File: config.mk
export PLATFORM = asap7
export DESIGN_NAME = board_io_ctrl
export DESIGN_NICKNAME = d
export VERILOG_FILES = /design/src/rtl/board_io_ctrl.sv
export SDC_FILE = /design/constraint.sdc
export NUM_CORES = 1
export LEC_CHECK = 0
export BUFFER_PORTS_ARGS = -buffer_cell BUFx4_ASAP7_75t_R
export CORE_MARGIN = 0.75
export CORE_UTILIZATION = 58
export CORNER = TC
export CTS_CLUSTER_DIAMETER = 40
export DETAILED_ROUTE_END_ITERATION = 7
export GPL_TIMING_DRIVEN = 0
export PLACE_DENSITY = 0.81
export SYNTH_ARGS = -nofsm -noshare
export SYNTH_HDL_FRONTEND = slang
export SYNTH_SLANG_ARGS = --single-unit
File: constraint.sdc
# times in ps, capacitances in fF
create_clock -name clk -period 372 [get_ports clk]
set_input_delay 37.2 -clock clk [delete_from_list [all_inputs] [get_ports clk]]
set_output_delay 37.2 -clock clk [all_outputs]
set_load 5 [all_outputs]
File: src/rtl/board_io_ctrl.sv
// Avalon-MM button/LED controller: debounced buttons with press capture and IRQ, plus LED drive (static/blink/PWM).
// Latency: reads return 1 cycle after chipselect&read; writes act on the sampling edge; led is registered (+1 cycle).
// Backpressure: none; the slave accepts every access with no wait states.
//
// Ports: clk/reset_n (async active-low); Avalon slave address/chipselect/read/write/writedata/readdata;
//        irq (level, active-high); button_n (raw, async, 0 = pressed); led (1 = on).
// Option: define BOARD_IO_CTRL_PWM_EN to build the PWM counter, the PWM_DUTY register and LED mode 2.
module board_io_ctrl #(
  parameter int BTN_W           = 4,
  parameter int LED_W           = 2,
  parameter int DEBOUNCE_CYCLES = 16,
  parameter int BLINK_W         = 24
) (
  input  logic              clk,
  input  logic              reset_n,
  input  logic [2:0]        address,
  input  logic              chipselect,
  input  logic              read,
  input  logic              write,
  input  logic [31:0]       writedata,
  output logic [31:0]       readdata,
  output logic              irq,
  input  logic [BTN_W-1:0]  button_n,
  output logic [LED_W-1:0]  led
);

  localparam int               CNT_W    = $clog2(DEBOUNCE_CYCLES);
  localparam logic [CNT_W-1:0] CNT_LAST = CNT_W'(DEBOUNCE_CYCLES - 1);

  logic                 wr_en, rd_en;
  logic [BTN_W-1:0]     sync1_q, sync1_d, sync2_q, sync2_d;
  logic [BTN_W-1:0]     stable_q, stable_d, edge_q, edge_d, mask_q, mask_d;
  logic [BTN_W-1:0]     press, w1c;
  logic [CNT_W-1:0]     cnt_q [BTN_W];
  logic [CNT_W-1:0]     cnt_d [BTN_W];
  logic [LED_W-1:0]     led_out_q, led_out_d, led_q, led_d;
  logic [2*LED_W-1:0]   led_mode_q, led_mode_d;
  logic [BLINK_W-1:0]   period_q, period_d, presc_q, presc_d;
  logic                 period_wr;
  logic                 phase_q, phase_d;
  logic [31:0]          rdata_q, rdata_d;
  logic                 unused_wdata;
`ifdef BOARD_IO_CTRL_PWM_EN
  logic [7:0]           pwm_cnt_q, pwm_cnt_d, duty_q, duty_d;
  logic                 pwm_on;
`endif

  assign wr_en        = chipselect & write;
  assign rd_en        = chipselect & read;
  assign unused_wdata = ^writedata;

  // Debounce: inputs are inverted before the synchroniser so the reset value 0 means released.
  always_comb begin
    sync1_d  = ~button_n;
    sync2_d  = sync1_q;
    stable_d = stable_q;
    press    = '0;
    for (int i = 0; i < BTN_W; i++) begin
      cnt_d[i] = '0;
      if (sync2_q[i] != stable_q[i]) begin
        if (cnt_q[i] == CNT_LAST) begin
          stable_d[i] = sync2_q[i];
          press[i]    = sync2_q[i];
        end else begin
          cnt_d[i] = cnt_q[i] + CNT_W'(1);
        end
      end
    end
  end

  // Register writes, edge capture and blink prescaler.
  always_comb begin
    mask_d     = mask_q;
    led_out_d  = led_out_q;
    led_mode_d = led_mode_q;
    period_d   = period_q;
    period_wr  = 1'b0;
    w1c        = '0;
`ifdef BOARD_IO_CTRL_PWM_EN
    duty_d     = duty_q;
    pwm_cnt_d  = pwm_cnt_q + 8'd1;
`endif
    if (wr_en) begin
      case (address)
        3'd1: w1c        = writedata[BTN_W-1:0];
        3'd2: mask_d     = writedata[BTN_W-1:0];
        3'd3: led_out_d  = writedata[LED_W-1:0];
        3'd4: led_mode_d = writedata[2*LED_W-1:0];
        3'd5: begin
          period_d  = writedata[BLINK_W-1:0];
          period_wr = 1'b1;
        end
`ifdef BOARD_IO_CTRL_PWM_EN
        3'd6: duty_d     = writedata[7:0];
`endif
        default: ;
      endcase
    end
    // A press accepted on the same edge as a W1C clear survives.
    edge_d = (edge_q & ~w1c) | press;

    presc_d = presc_q + BLINK_W'(1);
    phase_d = phase_q;
    if (period_wr || period_q == '0) begin
      presc_d = '0;
      phase_d = 1'b0;
    end else if (presc_q == period_q) begin
      presc_d = '0;
      phase_d = ~phase_q;
    end
  end

`ifdef BOARD_IO_CTRL_PWM_EN
  assign pwm_on = pwm_cnt_q < duty_q;
`endif

  // LED drive from the current register/phase values; mode 3 (and 2 without PWM) is static.
  always_comb begin
    for (int i = 0; i < LED_W; i++) begin
      case (led_mode_q[2*i +: 2])
        2'd1:    led_d[i] = led_out_q[i] & phase_q;
`ifdef BOARD_IO_CTRL_PWM_EN
        2'd2:    led_d[i] = led_out_q[i] & pwm_on;
`endif
        default: led_d[i] = led_out_q[i];
      endcase
    end
  end

  // readdata holds between reads.
  always_comb begin
    rdata_d = rdata_q;
    if (rd_en) begin
      case (address)
        3'd0:    rdata_d = 32'(stable_q);
        3'd1:    rdata_d = 32'(edge_q);
        3'd2:    rdata_d = 32'(mask_q);
        3'd3:    rdata_d = 32'(led_out_q);
        3'd4:    rdata_d = 32'(led_mode_q);
        3'd5:    rdata_d = 32'(period_q);
`ifdef BOARD_IO_CTRL_PWM_EN
        3'd6:    rdata_d = 32'(duty_q);
`endif
        default: rdata_d = '0;
      endcase
    end
  end

  always_ff @(posedge clk or negedge reset_n) begin
    if (!reset_n) begin
      sync1_q    <= '0;
      sync2_q    <= '0;
      stable_q   <= '0;
      edge_q     <= '0;
      mask_q     <= '0;
      led_out_q  <= '0;
      led_mode_q <= '0;
      period_q   <= '0;
      presc_q    <= '0;
      phase_q    <= 1'b0;
      led_q      <= '0;
      rdata_q    <= '0;
      for (int i = 0; i < BTN_W; i++) cnt_q[i] <= '0;
`ifdef BOARD_IO_CTRL_PWM_EN
      pwm_cnt_q  <= '0;
      duty_q     <= '0;
`endif
    end else begin
      sync1_q    <= sync1_d;
      sync2_q    <= sync2_d;
      stable_q   <= stable_d;
      edge_q     <= edge_d;
      mask_q     <= mask_d;
      led_out_q  <= led_out_d;
      led_mode_q <= led_mode_d;
      period_q   <= period_d;
      presc_q    <= presc_d;
      phase_q    <= phase_d;
      led_q      <= led_d;
      rdata_q    <= rdata_d;
      for (int i = 0; i < BTN_W; i++) cnt_q[i] <= cnt_d[i];
`ifdef BOARD_IO_CTRL_PWM_EN
      pwm_cnt_q  <= pwm_cnt_d;
      duty_q     <= duty_d;
`endif
    end
  end

  assign irq      = |(edge_q & mask_q);
  assign led      = led_q;
  assign readdata = rdata_q;

endmodule

* Word level (Yosys, flattened, before mapping)
Cells that the tools add are included.
Widths: inputs -> output; s select.
** Cells by class
- Reduce and logical (&&, ||, !) cells :: 13
- Bitwise gates (word level) :: 10
- Eq/ne operators :: 16
- Mux-type cells :: 27
- Divide/modulo/power cells :: 0
- Multipliers :: 0
- Shifts and indexed selects :: 0
- $add $sub $neg :: 5
- Order comparisons :: 0
** Operator list (count)
- $pmux 24 s6 :: 1
- $mux 24 :: 2
- $mux 4 :: 10
- $add 24x1->24 const B :: 1
- $eq 24x24->1 :: 1
- $logic_not 24->1 :: 1
- $add 4x1->4 const B :: 4
- $eq 4x4->1 const B :: 4
- $reduce_and 2->1 :: 8
- $mux 1 :: 14
- $and 4x4->4 :: 2
- $not 4->4 :: 2
- $eq 3x2->1 const B :: 2
- $eq 3x3->1 const B :: 2
- $and 1x1->1 :: 4
- $eq 2x1->1 const B :: 2
- $ne 1x1->1 :: 4
- $or 4x4->4 :: 1
- $reduce_or 4->1 :: 1
- $eq 3x1->1 const B :: 1
- $logic_not 3->1 :: 1
- $reduce_bool 2->1 :: 1
- $logic_or 1x1->1 :: 1
- $not 1->1 :: 1
** Word-level totals
- Input bits :: 44
- Bits in writable memories :: 0
- Memories :: 0
- Bits in read-only memories :: 0
- Output and inout port bits :: 35
- Bits in latches :: 0
- Flip-flop bits (word level) :: 125

* Longest topological paths before layout
- Depth in word-level cells :: 6
- Depth in mapped cells :: 7

* Least setup slack after synthesis
No wires, ideal clock.
- Path kind :: reg-to-reg
- Start point :: register presc_q[0]
- End point :: register presc_q[13]
- Slack :: 45.1 ps
- Arrival :: 308.4 ps
- Cell stages (with the launch flop) :: 7
- Path buffers :: 1
- Cell sequence :: DFFASRHQNx1 > OR5x1 > BUFx3 > OR4x2 > OR4x1 > XOR2x2 > AND2x4
** On the way
- Word-level cells in the longest chain between the ends :: 3
- Elaborated cells on any way between the ends :: 4
- Classes of those cells :: add/sub: 1; eq/ne: 1; mux: 2
** RTL lines
- start: declaration :: line 38 : logic [BLINK_W-1:0] period_q, period_d, presc_q, presc_d;
- start signal: assignment :: line 177 : presc_q <= presc_d;
- $add 24x1->24 or $eq 24x24->1 (tied branches) :: line 102, 107
- $mux 24 (*) :: line 107 : end else if (presc_q == period_q) begin
- $mux 24 (*) :: line 104 : if (period_wr || period_q == '0) begin
- named net presc_d[13] :: line 38
Mark *: on every way through the listed nets, which the timed path passes. The rest lies on a longest branch.
A chain may end at the register's enable or synchronous reset.

* Worst setup path in the final report
Ends and elaborated chain as after synthesis.

==> out/summary.txt <==
Outcome = finished, final reports clean
Vias = 5,597
Clock Path Buffers = 2
Leakage = 73.49 nW
Largest net degree at the start of global routing = 118
Share of layout cells above drive strength 1 = 36.72%
DRC viols = 0
Max Fclk = 2.869 GHz
Iteration count of the initial detailed-routing pass = 4
Clock power frac = 38.7%
ANT cells = 0
RSZ-0062 raised after global routing = false
Setup slack, reg-to-reg = 23 ps
Worst Path Max Fanout = 7
CTS tree = built
CP Capture Type = register
Area share of the largest cell type after synthesis = 54.45%
P_int = 0.7543 mW
Combinational fraction of design power = 22.8%
Initial DRC count = 163
Number of buffers added on ports = 61
Most frequent cell after synthesis = DFFASRHQNx1
Yosys top cell by area = DFFASRHQNx1
Clk slew on worst S/H paths = 15 ps
Maxcap violations = 0
P_sw = 0.3361 mW
Switching fraction of total power = 30.82%
Final setup vio count = 0
Die height = 13.35 um
Total CTS buffers = 17
RD Place Congestion = 0.5877
Vias in the first global route = 5,139
Seq/Total Area, Yosys = 54.45%
Min Tclk post-route = 348.6 ps
Core Box Area = 137.3 um^2
Asr flop ratio synth = 100.0%
Period utilisation layout = 93.70%
Clk root buf = BUFx4
# resized after CTS = 0
Detailed Route WL = 1.531 mm
Area taken by flip-flops and latches = 44.35 um^2
I/O pins = 79
Setup_tns = 0 ps
Critical path launch point type = register
GRT Overall Usage = 10.79%
Area growth, synth to finish = 28.96%
WL/cell = 1.793 um
Core Rows = 43
Reg2Reg Depth = 6
Max VDD drop = 4.701 mV
Sink Count = 117
Avg Cell Area, Syn = 0.1646 um^2
Worst min path class = primary input to asynchronous set/reset pin
Congestion Overflow GR = 0
Syn Std Cell Area = 81.46 um^2
Predominant post-synthesis flop cell = DFFASRHQNx1
FF+latch count, synth = 117
Reg-to-Reg Start = presc_q[0]
Clock Latency Late Sink = 83 ps
Fill cells = 607
Clock Skews = 5.212 ps
Vias per inst = 6.554
CP arrival = 412 ps
Die area = 178.2 um^2
Util after Layout = 76.51%
Unique cell type count in the Yosys netlist = 30
First-pass GRT wire length = 2.439 mm
Nets@finish = 799
Proportion of power drawn by flip-flops and latches = 38.5%
Worst r2r dst = presc_q[13]
Kind of critical path = register to register
Least-Margin Pin Slew = 288.6 ps
Starting density of the core = 59.33%
Rel. slew slack = 9.807%
Htree depth = 4
Crit path required time = 435 ps
Post-Syn Instances = 495
Final Max Slew Viols = 0
Multi-input gate area = 33.42 um^2
Pwr/cell area = 10,380 nW/um^2
Final hold vios = 0
Routed Antenna Nets = 0
Top cells by area, synth = DFFASRHQNx1 (54%), XOR2x2 (8.7%), AO21x1 (3.7%), OAI22x1 (3.6%), NOR2x1 (3.5%)
Commonest cells in the netlist = DFFASRHQNx1 (117), XOR2x2 (44), INVx1 (42)
Die Wd = 13.35 um
Post-DP HPWL = 1.079 mm
Synth warn = 1
-- metal layers --
layer	vias to the layer above	routed length [um]	GRT usage, %	part of all wire (%)
M7	-	0	0	0
M6	0	0	0	0
M2	3048	531	25.01	35
M4	77	163	3.420	11
M1	2056	-	-	-
M3	416	784	21.40	51
M5	0	51	3.491	3.3
-- worst max path at each step --
stage | startpoint | end | slack, ps
after floorplan | presc_q[0] | presc_q[13] | 45
after global placement | presc_q[0] | presc_q[13] | 34
after detailed placement | presc_q[0] | presc_q[13] | 32
after CTS | presc_q[0] | presc_q[13] | 25
after global routing | presc_q[0] | presc_q[13] | 19
final | presc_q[0] | presc_q[13] | 23
-- power groups by stage --
stage | logic (mW) | registers (mW) | clock network [mW]
3_3_place_gp | 0.233 | 0.422 | 0
2_1_floorplan | 0.189 | 0.410 | 0
3_5_place_dp | 0.236 | 0.424 | 0
4_1_cts | 0.245 | 0.418 | 0.424
6_report | 0.249 | 0.420 | 0.421
5_1_grt | 0.259 | 0.423 | 0.438
-- timing repair --
action | CTS | global route
hold endpoints to repair | 42 | 12
hold buffers | 45 | 12
setup buffers | 0 | 0
-- sequential cells by signal, summed over array words and instances, names as in the netlist --
register,cells
period_q,24
led_mode_q,4
sync2_q,4
readdata,24
led_out_q,2
phase_q,1
led,2
presc_q,24
sync1_q,4
mask_q,4
stable_q,4
cnt_q,16
edge_q,4
-- critical path, cell delays in order (launching register included) --
cell	delay [ps]
DFFASRHQNx1	81
OR5x1	54
BUFx3	26
OR4x2	59
OR4x1	49
XOR2x2	38
AND2x4	18
-- layout by cell type, fill, tap and decap left out, types with 2 or more instances in the layout --
| cell | n |
|---|---|
| BUFx4 | 62 |
| OR2x2 | 13 |
| OR5x1 | 2 |
| TIEHIx1 | 117 |
| AOI21x1 | 4 |
| OA211x2 | 6 |
| INVx4 | 4 |
| OAI22x1 | 20 |
| AND2x2 | 22 |
| OA22x2 | 2 |
| AND2x4 | 2 |
| AND3x1 | 22 |
| INVx5 | 2 |
| AO21x1 | 34 |
| OAI21x1 | 15 |
| OA222x2 | 3 |
| OR4x1 | 12 |
| BUFx3 | 2 |
| DFFASRHQNx1 | 117 |
| TIELOx1 | 8 |
| AND4x1 | 4 |
| NOR2x1 | 33 |
| BUFx8 | 3 |
| XOR2x2 | 44 |
| BUFx10 | 19 |
| AND5x1 | 3 |
| BUFx2 | 79 |
| OR3x1 | 25 |
| NAND2x1 | 27 |
| INVx1 | 42 |
| OA21x2 | 14 |
-- layout make-up --
type	count	share of cell area (%)
flip-flops and latches	117	42.22
multi-input cells	310	31.81
repair buffers	118	9.882
tie cells	125	5.205
clock buffers	24	4.358
well taps	86	2.387
inverters	43	1.804
plain buffers	23	1.624
clock inverters	8	0.7078
-- logic make-up after synthesis --
logic type	Yosys count	share of synthesized area (%)
and+or+nand+nor	168	18.79
buffers and inverters	66	4.421
DFF	117	54.45
AOI/OAI and AO/OA	98	13.57
other	2	0.1074
xor gates and xnor gates	44	8.663
-- through the flow --
step           hold WS [ps]  instances  area (um^2)  power, mW  setup slack (ps)
2_1_floorplan         16.04        618        86.84     0.5999             45.07
3_3_place_gp          47.16        765        95.57     0.6547             33.67
3_5_place_dp          47.74        765        95.57     0.6603             32.21
4_1_cts             0.02675        842        104.2      1.088             24.75
5_1_grt             0.01065        854        105.0      1.120             18.57
6_report              2.077        854        105.0      1.090             23.45
No activity file was read; power rests on OpenSTA's default activity.
